[config.mk]
export PLATFORM = asap7
export DESIGN_NAME = calc_req_dispatcher
export DESIGN_NICKNAME = d
export VERILOG_FILES = /design/src/rtl/calc_req_dispatcher.sv
export SDC_FILE = /design/constraint.sdc
export NUM_CORES = 1
export LEC_CHECK = 0
export BUFFER_PORTS_ARGS = -buffer_cell BUFx2_ASAP7_75t_R
export CAP_MARGIN = 10
export CORE_MARGIN = 3
export CORE_UTILIZATION = 50
export CORNER = WC
export CTS_CLUSTER_DIAMETER = 30
export DETAILED_ROUTE_END_ITERATION = 8
export PLACE_DENSITY = 0.73
export SYNTH_ARGS = -nofsm -noshare
export SYNTH_HDL_FRONTEND = slang
export SYNTH_SLANG_ARGS = --single-unit
[constraint.sdc]
# times in ps, capacitances in fF
create_clock -name c_clk -period 1040 [get_ports c_clk]
set_input_delay 0 -clock c_clk [delete_from_list [all_inputs] [get_ports c_clk]]
set_output_delay 0 -clock c_clk [all_outputs]
set_load 2 [all_outputs]
[src/rtl/calc_req_dispatcher.sv]
// calc_req_dispatcher: per-port tagged command FIFOs feeding one execution
// unit through a round-robin issue register, with per-port outstanding-tag
// tracking and completion routing back to the owning port.
//
// Handshakes: a request on port p is presented by req_cmd[p] != 0 and is
// taken on the edge where req_ready[p] is high. On the issue side a transfer
// happens on every edge where iss_valid and iss_ready are both high; once
// iss_valid rises, iss_* stay unchanged until that transfer occurs.
module calc_req_dispatcher #(
    parameter int NUM_PORTS = 4,
    parameter int DEPTH     = 4,
    parameter int TAG_W     = 2,
    parameter int CMD_W     = 4,
    parameter int REG_W     = 4,
    parameter int DATA_W    = 32
) (
    input  logic                          c_clk,
    input  logic                          rst,
    input  logic [NUM_PORTS*CMD_W-1:0]    req_cmd,
    input  logic [NUM_PORTS*REG_W-1:0]    req_d1,
    input  logic [NUM_PORTS*REG_W-1:0]    req_d2,
    input  logic [NUM_PORTS*REG_W-1:0]    req_r1,
    input  logic [NUM_PORTS*TAG_W-1:0]    req_tag,
    input  logic [NUM_PORTS*DATA_W-1:0]   req_data,
    output logic [NUM_PORTS-1:0]          req_ready,
    output logic                          iss_valid,
    input  logic                          iss_ready,
    output logic [$clog2(NUM_PORTS)-1:0]  iss_port,
    output logic [CMD_W-1:0]              iss_cmd,
    output logic [REG_W-1:0]              iss_d1,
    output logic [REG_W-1:0]              iss_d2,
    output logic [REG_W-1:0]              iss_r1,
    output logic [TAG_W-1:0]              iss_tag,
    output logic [DATA_W-1:0]             iss_data,
    input  logic                          cmp_valid,
    input  logic [$clog2(NUM_PORTS)-1:0]  cmp_port,
    input  logic [TAG_W-1:0]              cmp_tag,
    input  logic [1:0]                    cmp_resp,
    input  logic [DATA_W-1:0]             cmp_data,
    output logic [NUM_PORTS*2-1:0]        out_resp,
    output logic [NUM_PORTS*TAG_W-1:0]    out_tag,
    output logic [NUM_PORTS*DATA_W-1:0]   out_data,
    output logic                          err_spurious
);

    localparam int PW = $clog2(NUM_PORTS);
    localparam int AW = $clog2(DEPTH);
    localparam int NT = 2 ** TAG_W;
    localparam int EW = CMD_W + 3 * REG_W + TAG_W + DATA_W;

    logic [EW-1:0]        fifo_mem [NUM_PORTS][DEPTH];
    logic [AW:0]          wr_ptr   [NUM_PORTS];
    logic [AW:0]          rd_ptr   [NUM_PORTS];
    logic [NT-1:0]        busy     [NUM_PORTS];
    logic [EW-1:0]        entry_in [NUM_PORTS];
    logic [NT-1:0]        set_mask [NUM_PORTS];
    logic [NT-1:0]        clr_mask [NUM_PORTS];
    logic [NUM_PORTS-1:0] fifo_empty;
    logic [NUM_PORTS-1:0] fifo_full;
    logic [NUM_PORTS-1:0] push;
    logic [NUM_PORTS-1:0] pop;
    logic [PW-1:0]        rr_ptr;
    logic [PW-1:0]        winner;
    logic [PW-1:0]        cand;
    logic                 found;
    logic                 load;
    logic                 cmp_hit;
    logic [EW-1:0]        head;

    // A completion only counts when it names a real port whose tag is outstanding
    assign cmp_hit = cmp_valid
                  && ({1'b0, cmp_port} < (PW+1)'(NUM_PORTS))
                  && busy[cmp_port][cmp_tag];

    // FIFO status, request acceptance (pre-update busy/full) and busy set/clear masks
    always_comb begin
        for (int p = 0; p < NUM_PORTS; p++) begin
            fifo_empty[p] = (wr_ptr[p] == rd_ptr[p]);
            fifo_full[p]  = (wr_ptr[p][AW] != rd_ptr[p][AW])
                         && (wr_ptr[p][AW-1:0] == rd_ptr[p][AW-1:0]);
            req_ready[p]  = !fifo_full[p] && !busy[p][req_tag[p*TAG_W +: TAG_W]];
            push[p]       = (req_cmd[p*CMD_W +: CMD_W] != '0) && req_ready[p];
            entry_in[p]   = {req_cmd[p*CMD_W +: CMD_W],
                             req_d1[p*REG_W +: REG_W],
                             req_d2[p*REG_W +: REG_W],
                             req_r1[p*REG_W +: REG_W],
                             req_tag[p*TAG_W +: TAG_W],
                             req_data[p*DATA_W +: DATA_W]};
            set_mask[p]   = push[p] ? (NT'(1) << req_tag[p*TAG_W +: TAG_W]) : '0;
            clr_mask[p]   = (cmp_hit && (int'(cmp_port) == p)) ? (NT'(1) << cmp_tag) : '0;
        end
    end

    // Round-robin search for the first non-empty FIFO at or after rr_ptr
    always_comb begin
        found  = 1'b0;
        winner = '0;
        cand   = '0;
        for (int i = 0; i < NUM_PORTS; i++) begin
            cand = PW'((int'(rr_ptr) + i) % NUM_PORTS);
            if (!found && !fifo_empty[cand]) begin
                found  = 1'b1;
                winner = cand;
            end
        end
        load = (!iss_valid || iss_ready) && found;
        for (int p = 0; p < NUM_PORTS; p++) begin
            pop[p] = load && (int'(winner) == p);
        end
        head = fifo_mem[winner][rd_ptr[winner][AW-1:0]];
    end

    // FIFO pointers and outstanding-tag bitmaps
    always_ff @(posedge c_clk) begin
        if (rst) begin
            for (int p = 0; p < NUM_PORTS; p++) begin
                wr_ptr[p] <= '0;
                rd_ptr[p] <= '0;
                busy[p]   <= '0;
            end
        end else begin
            for (int p = 0; p < NUM_PORTS; p++) begin
                if (push[p]) wr_ptr[p] <= wr_ptr[p] + 1'b1;
                if (pop[p])  rd_ptr[p] <= rd_ptr[p] + 1'b1;
                busy[p] <= (busy[p] | set_mask[p]) & ~clr_mask[p];
            end
        end
    end

    // FIFO storage; contents are meaningless while the pointers say empty
    always_ff @(posedge c_clk) begin
        for (int p = 0; p < NUM_PORTS; p++) begin
            if (push[p]) fifo_mem[p][wr_ptr[p][AW-1:0]] <= entry_in[p];
        end
    end

    // Issue register: refill whenever empty or being taken, otherwise hold
    always_ff @(posedge c_clk) begin
        if (rst) begin
            iss_valid <= 1'b0;
            iss_port  <= '0;
            rr_ptr    <= '0;
            {iss_cmd, iss_d1, iss_d2, iss_r1, iss_tag, iss_data} <= '0;
        end else if (load) begin
            iss_valid <= 1'b1;
            iss_port  <= winner;
            rr_ptr    <= (winner == PW'(NUM_PORTS - 1)) ? '0 : winner + 1'b1;
            {iss_cmd, iss_d1, iss_d2, iss_r1, iss_tag, iss_data} <= head;
        end else if (iss_ready) begin
            iss_valid <= 1'b0;
        end
    end

    // Completion routing: one-cycle response pulse; tag/data hold between pulses
    always_ff @(posedge c_clk) begin
        if (rst) begin
            out_resp     <= '0;
            out_tag      <= '0;
            out_data     <= '0;
            err_spurious <= 1'b0;
        end else begin
            out_resp <= '0;
            if (cmp_hit) begin
                out_resp[int'(cmp_port)*2 +: 2]          <= cmp_resp;
                out_tag[int'(cmp_port)*TAG_W +: TAG_W]   <= cmp_tag;
                out_data[int'(cmp_port)*DATA_W +: DATA_W] <= cmp_data;
            end else if (cmp_valid) begin
                err_spurious <= 1'b1;
            end
        end
    end

endmodule

# Word level (Yosys, flattened, before mapping)
# Memory sizes are Yosys's and may differ from the RTL's.
# Index checks and enable logic that the tools add are counted.
dict set report op_classes {
  n_eq_ne 19
  n_shift 10
  bitwise 31
  magnitude_cmp 18
  reduce_logical 53
  add_sub_neg 14
  mux 93
}
# op n
set ops {}
lappend ops {{200-bit two-way mux} 4}
lappend ops {{50-bit demux with 2-bit select} 4}
lappend ops {{50-bit two-way mux} 6}
lappend ops {{128-bit bitwise mux} 1}
lappend ops {{32-bit by 33-bit variable shift with 128-bit output (first input constant)} 1}
lappend ops {{32-bit by 33-bit indexed part select with 128-bit output} 1}
lappend ops {{50-bit binary-select mux with 2-bit select} 1}
lappend ops {{2-bit by 33-bit indexed part select with 8-bit output} 2}
lappend ops {{4-bit two-way mux} 12}
lappend ops {{1-bit two-way mux} 42}
lappend ops {{3-bit negator with 33-bit output} 1}
lappend ops {{7-bit negator with 33-bit output} 1}
lappend ops {{2-bit by 33-bit variable shift with 8-bit output (first input constant)} 1}
lappend ops {{1-bit logical AND} 29}
lappend ops {{2-bit by 3-bit less-than comparator with 1-bit output (second input constant)} 9}
lappend ops {{3-bit by 1-bit adder with 3-bit output (second input constant)} 8}
lappend ops {{3-bit two-way mux} 8}
lappend ops {{1-bit by 2-bit << shifter with 4-bit output (first input constant)} 5}
lappend ops {{1-bit binary-select mux with 2-bit select} 9}
lappend ops {{4-bit bitwise AND} 4}
lappend ops {{4-bit inverter} 4}
lappend ops {{4-bit bitwise OR} 4}
lappend ops {{4-bit nonzero test} 4}
lappend ops {{3-bit >= comparator (second input constant)} 5}
lappend ops {{20 further kinds} 72}
dict set report word_totals {
  mem_bits_rw 840
  word_cells 255
  input_bits 242
  out_inout_bits 202
  reg_bits 200
  mem_count 4
}
# name depth word_bits read_ports rd_ports_with_merged_regs wr line_no
set memory_table {}
lappend memory_table {fifo_mem 4 200 1 0 4 51} ;# logic [EW-1:0] fifo_mem [NUM_PORTS][DEPTH];
lappend memory_table {busy 4 4 5 0 4 54} ;# logic [NT-1:0] busy [NUM_PORTS];
lappend memory_table {rd_ptr 4 3 5 0 4 53} ;# logic [AW:0] rd_ptr [NUM_PORTS];
lappend memory_table {wr_ptr 4 3 4 0 4 52} ;# logic [AW:0] wr_ptr [NUM_PORTS];

# Depth between registers and ports, before layout
# Gate-level depths: netlist (run 1).
dict set report depth {
  ltp_word 18
  mapped_depth 12
  depth_no_buf 8
}

# Worst setup path before layout (run 1)
# Ideal clock, no wire load.
dict set report synth_timing {
  path_kind {register to register}
  from {mem rd_ptr[0][0] (netlist name)}
  to {reg iss_data[24]}
  setup_slack_ps 384.6
  path_stages_with_launch 12
  period_less_slack_ps 655.4
  path_buffers 3
  required_ps 1010.0
  arrival_ps 625.4
  setup_time_ps 30.0
  cell_sequence {DFFHQNx1 XOR2x2 OR3x1 BUFx6f AO32x1 AOI221x1 AOI211x1 OA21x2 BUFx2 BUFx2 OAI21x1 AND5x1}
}
# item line_no
set synth_rtl {}
lappend synth_rtl {{start: declaration} 53}
lappend synth_rtl {{end signal: assignment} 143} ;# {iss_cmd, iss_d1, iss_d2, iss_r1, iss_tag, iss_data} <= '0;
lappend synth_rtl {{end signal: assignment} 148} ;# {iss_cmd, iss_d1, iss_d2, iss_r1, iss_tag, iss_data} <= head;
lappend synth_rtl {{end: declaration} 34} ;# output logic [DATA_W-1:0] iss_data,

==> key figures, run 1 <==
Timing
  • Final WS setup: 37.9 ps
  • Fin crit share: 96.4%
  • Relative slew slack: 7.78%
  • Fin crit period: 1002 ps
  • Worst hold slack: 9.80 ps
  • Worst Tran Pin Value: 295 ps
  • Setup tns final: 0 ps
  • Clock Skews: 21.5 ps
  • Final setup vio count: 0
  • RSZ-0062 raised after global routing: no
  • Final max-slew violation count: 0
  • Fmax: 0.998 GHz
  • Fin. Hold Viols: 0

Setup path
  • CP max FO: 51
  • Crit-path max cell delay: 137 ps
  • CP startpoint kind: flip-flop
  • CP Cell Sequence: XOR2x2, OR3x1, AOI22x1, OAI21x1, AO211x2, BUFx5, NAND2x1, BUFx2, OR3x1, AND5x1
  • Crit. End Element: flip-flop
  • Required time of the critical path: 1165 ps
  • Arrival time worst endpoint: 1127 ps
  • Critical Path Most Common Cell: OR3x1
  • Critical path's slowest cell: BUFx2
  • Crit path kind: reg -> reg

Placed design
  • Dpl cells: 5037
  • HPWL Detailed: 11700 microns
  • Pre-CTS WS: 69.0 ps
  • GP Congestion: 0.586
  • # port buffers: 443

Routing
  • Starting DRT DRC Count: 1101
  • DRT Wirelength: 19300 microns
  • Detailed Routing Iterations Pass 1: 6
  • Antenna Nets Post-Route: 0
  • DR vias/cell: 7.90
  • DRC: 0
  • Routed len/inst: 2.93 microns
  • Via Count: 52100

Clocking
  • Skew-Pair Late Insertion Delay: 161 ps
  • CTS buffer count: 56
  • CTS-repair resized insts: 0
  • CTS root buffer: BUFx8
  • Max Buffers Root-to-Sink: 3
  • Clock transition at path regs: 25 ps
  • TritonCTS clock tree: done
  • CTS Sinks: 1040
  • H-tree levels: 2

Floorplanning
  • Initial Util: 50.6%
  • Row cnt: 132
  • Die X: 42.0 microns
  • Die ar.: 1760 sq um
  • Ports: 444
  • Chip height: 42.0 microns
  • Total core area: 1280 sq um

Run status
  • Status: finished clean

Final layout
  • Area growth, synth to finish: 22.0%
  • Leading cell type in the layout, fill and taps excluded: BUFx2
  • Commonest non-fill, non-tap cells in the layout: BUFx2 (1925), DFFHQNx1 (1040), AO21x1 (613)
  • Final non-filler cell total: 6590
  • # diodes: 0
  • Share of cells above drive strength 1: 46.0%
  • Filler instances: 6053
  • Fin nets: 6458

Global routing
  • First-pass GRT wire length: 26700 microns
  • Grt ovf: 0
  • Gr usage total: 12.0%
  • Pin count of the biggest net entering global routing: 84
  • Vias in the first global route: 44400

Synth
  • Post-synthesis cell type count: 36
  • Synth top area cells: DFFHQNx1 (47%), AO21x1 (8.3%), NOR2x1 (8.2%), BUFx2 (5.9%), NAND2x1 (5.6%)
  • Flop and latch count out of synthesis: 1040
  • Post-synthesis average cell area: 0.137 sq um
  • Yosys warns: 1
  • Synthesized area: 647 sq um
  • Mapped Cells: 4714
  • Post-Synthesis Net Count: 4956
  • Top cell type's share of synthesized area: 46.9%
  • Largest area contributor in the netlist: DFFHQNx1
  • Seq/Total Area, Yosys: 46.9%

Pwr
  • Power Dens Cells: 6670 nW/um^2
  • Leakage: 9370 nW
  • Maximum vdd ir drop: 4.65 mV

Flow run
  • Max Cap Viol: 0

Worst hold path
  • Hold Crit Class: in -> reg
[flip-flops by register name (all words and copies together) (netlist names)]
signal,count
iss_valid,1
iss_tag,2
iss_d1,4
iss_port,2
out_tag,8
fifo_mem,800
iss_cmd,4
wr_ptr,12
iss_d2,4
iss_data,32
out_data,128
iss_r1,4
busy,16
out_resp,8
err_spurious,1
rr_ptr,2
rd_ptr,12
[final timing paths]
kind | from | endpoint | slack (ps) | cells after the start
max | rd_ptr[0][0] | iss_data[21] | 38 | 10
min reg2reg | busy[1][1] | busy[1][1] | 85 | 1
max reg2reg | rd_ptr[0][0] | iss_data[21] | 38 | 10
min | iss_ready | iss_cmd[2] | 10 | 7
[layout make-up]
type / instances / area (sq um) / area share, %
clock buffers: 93 / 24.3 / 3.08
clock inverters: 8 / 1.01 / 0.127
inverters: 234 / 10.3 / 1.30
multi-input cells: 2907 / 294 / 37.3
flip-flops and latches: 1040 / 303 / 38.4
well taps: 331 / 9.65 / 1.22
repair buffers: 1977 / 147 / 18.6
[per-layer routing]
layer	global-route usage, %	part of all wire [%]	wire length, microns
M2	27.2	34	6650
M3	24.2	48	9270
M4	4.18	14	2630
M5	2.83	3.7	718
M6	0	0.041	8
M7	0	0.026	5
[worst max-delay path, delay by kind of cell (launching register included)]
kind,cells,cell delay [ps]
compound gates,3,297
xor+xnor,1,67
buf+inv,2,218
flops,1,115
simple gates,4,248
[per-stage QoR]
step                total power, W  instance area, sq um  utilization (%)
floorplan                  0.00403                   647                -
global placement           0.00436                   658             51.4
global route               0.00541                   789             61.7
detailed placement         0.00438                   658             51.4
CTS                        0.00519                   759             59.3
finish                     0.00527                   789             61.7
[cell usage after synthesis, drive strengths merged]
master	n
DFFHQN	1040
AO21	614
NOR2	610
BUF	533
NAND2	417
INV	234
OA21	213
OA211	209
OA222	178
OAI21	154
OR3	121
OR2	86
AND2	61
AND4	54
AND5	49
AO221	24
OA22	23
AND3	22
XNOR2	17
AOI221	13
AOI211	8
NAND3	7
XOR2	7
OR4	5
AO211	3
AO22	2
AOI21	2
AOI22	2
NOR3	2
AO31	1
AO32	1
OA221	1
OA31	1
[where the power goes]
part	switching, W	internal (W)
clock network	0.000328	0.000388
logic	0.00125	0.00136
registers	0.000280	0.00166
total	0.00186	0.00340
[kinds of logic after synthesis]
group	count (synthesis)	synth area share (%)
DFF	1040	46.9
AOI/OAI and AO/OA	1449	25.1
buffers and inverters	767	7.64
and+or+nand+nor	1434	19.8
xor gates and xnor gates	24	0.595
[timing repair]
item / in CTS / in global routing
setup buffers: 0 / 0
hold endpoints to repair: 977 / 314
hold buffers: 1028 / 424
No activity file was read; power rests on OpenSTA's default activity.
==> run 2: changes to the inputs <==
--- a/config.mk
+++ b/config.mk
@@ -5,6 +5,7 @@
 export SDC_FILE = /design/constraint.sdc
 export NUM_CORES = 1
 export LEC_CHECK = 0
+export ABC_AREA = 1
 export BUFFER_PORTS_ARGS = -buffer_cell BUFx2_ASAP7_75t_R
 export CAP_MARGIN = 10
 export CORE_MARGIN = 3
@@ -12,7 +13,7 @@
 export CORNER = WC
 export CTS_CLUSTER_DIAMETER = 30
 export DETAILED_ROUTE_END_ITERATION = 8
-export PLACE_DENSITY = 0.73
+export PLACE_DENSITY = 0.72
 export SYNTH_ARGS = -nofsm -noshare
 export SYNTH_HDL_FRONTEND = slang
 export SYNTH_SLANG_ARGS = --single-unit
==> constraint.sdc (replaced) <==
# times in ps, capacitances in fF
create_clock -name c_clk -period 1140 [get_ports c_clk]
set_input_delay 0 -clock c_clk [delete_from_list [all_inputs] [get_ports c_clk]]
set_output_delay 0 -clock c_clk [all_outputs]
set_load 2 [all_outputs]
==> key figures, run 2 <==
Placed design
  • HPWL Detailed: 13400 microns (was 11700 microns)
  • GP Congestion: 0.577 (was 0.586)
  • Dpl cells: 6593 (was 5037)
  • # port buffers: 443 (unchanged)

Final layout
  • Area growth, synth to finish: 21.4% (was 22.0%)
  • Leading cell type in the layout, fill and taps excluded: BUFx2 (unchanged)
  • Commonest non-fill, non-tap cells in the layout: BUFx2 (2100), AO21x1 (1160), NOR2x1 (1040), DFFHQNx1 (1040), INVx1 (660) (was BUFx2 (1925), DFFHQNx1 (1040), AO21x1 (613))
  • Post-Route Utilization: 61.3% (was 61.7%)
  • Number of flip-flops in the largest register: 800 (unchanged)
  • # diodes: 0 (unchanged)
  • Share of cells above drive strength 1: 33.0% (was 46.0%)
  • Fin nets: 8151 (was 6458)
  • Final non-filler cell total: 8315 (was 6590)

Synth
  • Post-synthesis cell type count: 34 (was 36)
  • Top post-synthesis cells by count: AO21x1 (1161), DFFHQNx1 (1040), NOR2x1 (1040), INVx1 (665), AOI21x1 (627) (was DFFHQNx1 (1040), AO21x1 (614), NOR2x1 (610), BUFx2 (524), NAND2x1 (417))
  • Top cell type's share of synthesized area: 40.1% (was 46.9%)
  • Async set-reset flop share out of synthesis: 0% (unchanged)
  • Yosys warns: 1 (unchanged)
  • Post-synthesis average cell area: 0.123 sq um (was 0.137 sq um)
  • Post-Synthesis Net Count: 6413 (was 4956)
  • Most numerous cell in the Yosys netlist: AO21x1 (was DFFHQNx1)
  • Largest area contributor in the netlist: DFFHQNx1 (unchanged)
  • Synth Flop Type: DFFHQNx1 (unchanged)
  • Synth top area cells: DFFHQNx1 (40%), AO21x1 (13%), NOR2x1 (12%), AOI21x1 (9.7%), NAND2x1 (4.4%) (was DFFHQNx1 (47%), AO21x1 (8.3%), NOR2x1 (8.2%), BUFx2 (5.9%), NAND2x1 (5.6%))
  • Flop and latch count out of synthesis: 1040 (unchanged)
  • Seq/Total Area, Yosys: 40.1% (was 46.9%)
  • Mapped Cells: 6171 (was 4714)
  • Synthesized area: 756 sq um (was 647 sq um)

Routing
  • Antenna Nets Post-Route: 0 (unchanged)
  • DRC: 0 (unchanged)
  • DR vias/cell: 7.37 (was 7.90)
  • Via Count: 61300 (was 52100)
  • DRT Wirelength: 21400 microns (was 19300 microns)
  • Detailed Routing Iterations Pass 1: 6 (unchanged)
  • Routed len/inst: 2.57 microns (was 2.93 microns)
  • Starting DRT DRC Count: 1153 (was 1101)

Floorplanning
  • Initial Util: 50.5% (was 50.6%)
  • Chip height: 44.9 microns (was 42.0 microns)
  • Ports: 444 (unchanged)
  • Total core area: 1500 sq um (was 1280 sq um)
  • Row cnt: 143 (was 132)
  • Die X: 44.9 microns (was 42.0 microns)
  • Die ar.: 2020 sq um (was 1760 sq um)

Timing
  • Fin crit share: 84.8% (was 96.4%)
  • RSZ-0062 raised after global routing: no (unchanged)
  • Clock Skews: 20.2 ps (was 21.5 ps)
  • Worst hold slack: 6.88 ps (was 9.80 ps)
  • Final max-slew violation count: 0 (unchanged)
  • Fin. Hold Viols: 0 (unchanged)
  • Final setup vio count: 0 (unchanged)
  • Relative slew slack: 10.7% (was 7.78%)
  • Worst Tran Pin Value: 286 ps (was 295 ps)
  • Setup tns final: 0 ps (unchanged)
  • Fin crit period: 967 ps (was 1002 ps)
  • Fmax: 1.03 GHz (was 0.998 GHz)

Pwr
  • Leakage: 10700 nW (was 9370 nW)
  • Power Dens Cells: 6420 nW/um^2 (was 6670 nW/um^2)
  • Total power: 0.00589 W (was 0.00527 W)
  • Maximum vdd ir drop: 3.54 mV (was 4.65 mV)

Clocking
  • CTS Sinks: 1040 (unchanged)
  • Max Buffers Root-to-Sink: 3 (unchanged)
  • Skew-Pair Late Insertion Delay: 167 ps (was 161 ps)
  • Postcts setup bufs: 0 (unchanged)
  • TritonCTS clock tree: done (unchanged)
  • H-tree levels: 2 (unchanged)
  • Clock transition at path regs: 26 ps (was 25 ps)
  • CTS buffer count: 59 (was 56)
  • CTS root buffer: BUFx8 (unchanged)

Setup path
  • Arrival time worst endpoint: 1113 ps (was 1127 ps)
  • Crit path kind: reg -> reg (unchanged)
  • Required time of the critical path: 1286 ps (was 1165 ps)
  • Reg-to-reg slack, setup: 173 ps (was 38 ps)
  • CP startpoint kind: flip-flop (unchanged)
  • CP max FO: 36 (was 51)
  • Crit. End Element: flip-flop (unchanged)

Global routing
  • Grt ovf: 0 (unchanged)
  • Vias in the first global route: 54100 (was 44400)
  • First-pass GRT wire length: 31200 microns (was 26700 microns)
  • Pin count of the biggest net entering global routing: 94 (was 84)
  • Gr usage total: 12.1% (was 12.0%)

Worst hold path
  • Hold Crit Class: in -> reg (unchanged)

Run status
  • Status: finished clean (unchanged)

Flow run
  • Max Cap Viol: 0 (unchanged)
run 2: cells by family (layout without fill, tap and decap cells):
group                     Yosys count  in the layout  share of synthesized area, %
buffers and inverters            1160           2946                          8.73
and+or+nand+nor                  1706           1706                          20.8
AOI/OAI and AO/OA                2236           2236                          29.7
DFF                              1040           1040                          40.1
xor gates and xnor gates           29             29                         0.630
run 2: power by group:
part | internal [W] | switching, W | total, W
clock | 0.000354 | 0.000315 | 0.000670
combinational | 0.00138 | 0.00209 | 0.00348
sequential | 0.00150 | 0.000245 | 0.00174
run 2: metal layers:
metal	wire length, microns	part of all wire, %	track usage [%]	up-vias
M4	2890	13	3.95	465
M7	0	0	0	-
M6	3	0.014	0	0
M3	9950	46	23.8	4171
M5	653	3.1	2.34	4
M1	-	-	-	23400
M2	7900	37	28.8	33200
run 2: final timing paths:
check | cells past startpoint | endpoint | start
setup reg to reg | 15 | iss_data[22] | rd_ptr[3][1]
setup / recovery | 15 | iss_data[22] | rd_ptr[3][1]
hold reg to reg | 1 | busy[2][3] | busy[2][3]
hold / removal | 7 | fifo_mem[2][113] | req_data[77]
run 2: what timing repair did:
| action | in CTS | in global routing |
|---|---|---|
| hold buffers | 1342 | 271 |
| resized for setup | 0 | 0 |
| endpoints found under the hold margin | 987 | 228 |
run 2: through the flow:
step,setup WS (ps),area (sq um)
finish,173,918
global placement,233,774
CTS,208,899
global route,160,918
detailed placement,218,774
floorplan,469,756
run 2: cell type report:
cell class / instances / area, sq um
inverters: 667 / 29.4
well taps: 358 / 10.4
fillers: 7929 / 581
clock buffers: 90 / 23.7
clock inverters: 19 / 2.87
multi-input cells: 3971 / 387
flip-flops and latches: 1040 / 303
repair buffers: 2170 / 161
run 2: critical path: stages, from the launching register on:
cell and delay, ps:
DFFHQNx1 122, XOR2x2 71, NOR2x1 30, AOI21x1 32, OAI21x1 28, NAND2x1 38, AOI21x1 36, NOR2x2 103
NOR2x2 122, NAND2x1 43, AOI21x1 27, NOR2x2 64, BUFx6f 69, AOI21x1 46, NAND2x1 30, AOI21x1 19
==> run 3: changes to the inputs <==
==> constraint.sdc (replaced) <==
# times in ps, capacitances in fF
create_clock -name c_clk -period 945 [get_ports c_clk]
set_input_delay 0 -clock c_clk [delete_from_list [all_inputs] [get_ports c_clk]]
set_output_delay 0 -clock c_clk [all_outputs]
set_load 2 [all_outputs]
==> key figures, run 3 (synthesized netlist as in run 2, its figures left out) <==
Timing
  • Fin crit period: 898 ps (was 967 ps)
  • Setup tns final: 0 ps (unchanged)
  • Final setup vio count: 0 (unchanged)
  • Clock Skews: 19.4 ps (was 20.2 ps)
  • Fmax: 1.11 GHz (was 1.03 GHz)
  • Relative slew slack: -22.2% (was 10.7%)
  • RSZ-0062 raised after global routing: no (unchanged)
  • Final max-slew violation count: 75 (was 0)
  • Fin crit share: 95.1% (was 84.8%)
  • Fin. Hold Viols: 0 (unchanged)
  • Final WS setup: 46.6 ps (was 173 ps)
  • Worst Tran Pin Value: 391 ps (was 286 ps)

Setup path
  • Worst R2R Start: rr_ptr[0] (was rd_ptr[3][1])
  • Reg-to-reg slack, setup: 47 ps (was 173 ps)
  • Crit-path max cell delay: 109 ps (was 122 ps)
  • Crit path launch: rr_ptr[0] (was rd_ptr[3][1])
  • Stages on the worst setup path: 15 (unchanged)
  • CP Cell Sequence: INVx1, OAI21x1, NAND2x2, NOR2x1, AOI21x1, INVx1, NAND2x2, BUFx3, BUFx5, NAND3x1, AOI21x1, NOR2x1, AOI21x1, AOI21x1, AOI21x1 (was XOR2x2, NOR2x1, AOI21x1, OAI21x1, NAND2x1, AOI21x1, NOR2x2, NOR2x2, NAND2x1, AOI21x1, NOR2x2, BUFx6f, AOI21x1, NAND2x1, AOI21x1)
  • Worst setup path end: iss_data[5] (was iss_data[22])
  • Arrival time worst endpoint: 1028 ps (was 1113 ps)
  • CP startpoint kind: flip-flop (unchanged)
  • Required time of the critical path: 1075 ps (was 1286 ps)
  • FF-to-FF End: iss_data[5] (was iss_data[22])
  • R2R cell count: 15 (unchanged)
  • Crit path kind: reg -> reg (unchanged)
  • Critical Path Most Common Cell: AOI21x1 (unchanged)
  • Critical path's slowest cell: INVx1 (was NOR2x2)
  • CP max FO: 56 (was 36)
  • Top delay family on crit path: buffers and inverters (was simple AND/OR/NAND/NOR gates)
  • WP buf/inv: 4 (was 1)
  • Crit. End Element: flip-flop (unchanged)

Global routing
  • Vias in the first global route: 54600 (was 54100)
  • Pin count of the biggest net entering global routing: 79 (was 94)
  • Grt ovf: 0 (unchanged)
  • First-pass GRT wire length: 31100 microns (was 31200 microns)
  • Gr usage total: 12.1% (about the same)

Floorplanning
  • Ports: 444 (unchanged)
  • Initial Util: 50.5% (unchanged)
  • Die ar.: 2020 sq um (unchanged)
  • Row cnt: 143 (unchanged)
  • Chip height: 44.9 microns (unchanged)
  • Total core area: 1500 sq um (unchanged)
  • Die X: 44.9 microns (unchanged)

Final layout
  • Area growth, synth to finish: 21.0% (was 21.4%)
  • Fin nets: 8107 (was 8151)
  • Final std cell area, no fill: 915 sq um (was 918 sq um)
  • Leading cell type in the layout, fill and taps excluded: BUFx2 (unchanged)
  • # diodes: 0 (unchanged)
  • Commonest non-fill, non-tap cells in the layout: BUFx2 (2048), AO21x1 (1160), NOR2x1 (1040), DFFHQNx1 (1040), INVx1 (660) (was BUFx2 (2100), AO21x1 (1160), NOR2x1 (1040), DFFHQNx1 (1040), INVx1 (660))
  • Share of cells above drive strength 1: 32.6% (was 33.0%)
  • Number of flip-flops in the largest register: 800 (unchanged)

Flow run
  • Max Cap Viol: 0 (unchanged)

Placed design
  • Post-DP Area: 775 sq um (was 774 sq um)
  • GP Congestion: 0.585 (was 0.577)
  • HPWL Detailed: 13300 microns (was 13400 microns)
  • Pre-CTS WS: 77.7 ps (was 218 ps)
  • # port buffers: 443 (unchanged)

Routing
  • Starting DRT DRC Count: 1119 (was 1153)
  • DRC: 0 (unchanged)
  • Antenna Nets Post-Route: 0 (unchanged)
  • DR vias/cell: 7.36 (was 7.37)
  • DRT Wirelength: 21100 microns (was 21400 microns)
  • Routed len/inst: 2.55 microns (was 2.57 microns)
  • Detailed Routing Iterations Pass 1: 5 (was 6)
  • Via Count: 60800 (was 61300)

Pwr
  • Switching power: 0.00318 W (was 0.00265 W)
  • Power Dens Cells: 7770 nW/um^2 (was 6420 nW/um^2)
  • Sw Ratio: 44.7% (was 44.9%)
  • Leakage: 10700 nW (about the same)
  • Sequential Power Share: 29.6% (about the same)
  • Power Internal: 0.00392 W (was 0.00323 W)
  • Logic pwr share: 59.1% (was 59.0%)
  • Clock group share of total power: 11.3% (was 11.4%)
  • Maximum vdd ir drop: 6.20 mV (was 3.54 mV)

Run status
  • Status: finished, violations left (was finished clean)
  • Violated checks: slew limit

Clocking
  • CTS root buffer: BUFx8 (unchanged)
  • CTS buffer count: 58 (was 59)
  • H-tree levels: 2 (unchanged)
  • CTS-repair resized insts: 0 (unchanged)
  • Skew-Pair Late Insertion Delay: 165 ps (was 167 ps)
  • CTS Sinks: 1040 (unchanged)
  • Postcts setup bufs: 0 (unchanged)
  • Max Buffers Root-to-Sink: 3 (unchanged)
  • TritonCTS clock tree: done (unchanged)
  • Clock transition at path regs: 26 ps (about the same)
  • CTS Hold Buffers Added: 1341 (was 1342)

Worst hold path
  • Hold Crit Class: in -> reg (unchanged)
-- run 3: layout make-up --
type                       instances  area, sq um
sequential                      1040          303
tap                              358         10.4
multi-input combinational       3971          387
clock inverter                    13         1.71
timing repair buffer            2127          159
fill                            7815          584
clock buffer                      94         24.5
inverter                         667         29.4
-- run 3: power groups by stage --
stage | Clock (W) | Sequential (W) | Combinational (W)
4_1_cts | 0.000806 | 0.00210 | 0.00413
3_5_place_dp | 0 | 0.00214 | 0.00397
6_report | 0.000805 | 0.00211 | 0.00420
5_1_grt | 0.000838 | 0.00213 | 0.00440
2_1_floorplan | 0 | 0.00209 | 0.00354
3_3_place_gp | 0 | 0.00213 | 0.00395
-- run 3: metal layers --
| layer | part of all wire, % | wire, microns | vias up | GRT usage [%] |
|---|---|---|---|---|
| M1 | - | - | 23300 | - |
| M2 | 37 | 7830 | 33000 | 28.7 |
| M3 | 46 | 9820 | 4047 | 23.8 |
| M4 | 13 | 2800 | 472 | 3.62 |
| M5 | 3.2 | 668 | 10 | 2.59 |
| M6 | 0.033 | 7 | 0 | 0.0152 |
| M7 | 0 | 0 | - | 0 |
-- run 3: worst min path at each step --
stage                      start          endpoint  slack [ps]  cells past startpoint
detailed placement   cmp_resp[0]       out_resp[2]          38                      2
floorplan            cmp_resp[0]       out_resp[0]           4                      1
finish                req_tag[0]  fifo_mem[0][132]           7                      6
CTS                 req_data[14]  fifo_mem[0][114]        -131                      2
global placement     cmp_resp[1]       out_resp[1]          37                      2
global route          req_tag[0]   fifo_mem[0][82]        -0.7                      6
-- run 3: worst min-delay path, delay by kind of cell --
family	cells	cell delay, ps
AOI/OAI and AO/OA	1	35
buffers and inverters	5	155
-- run 3: through the flow --
| stage | hold WS (ps) | util [%] | std cells | total power [W] |
|---|---|---|---|---|
| 2_1_floorplan | 3.91 | - | 6171 | 0.00563 |
| 3_3_place_gp | 37.2 | 51.7 | 6595 | 0.00608 |
| 3_5_place_dp | 37.8 | 51.7 | 6595 | 0.00611 |
| 4_1_cts | -131 | 59.9 | 8043 | 0.00704 |
| 5_1_grt | -0.695 | 61.1 | 8270 | 0.00736 |
| 6_report | 6.50 | 61.1 | 8270 | 0.00711 |
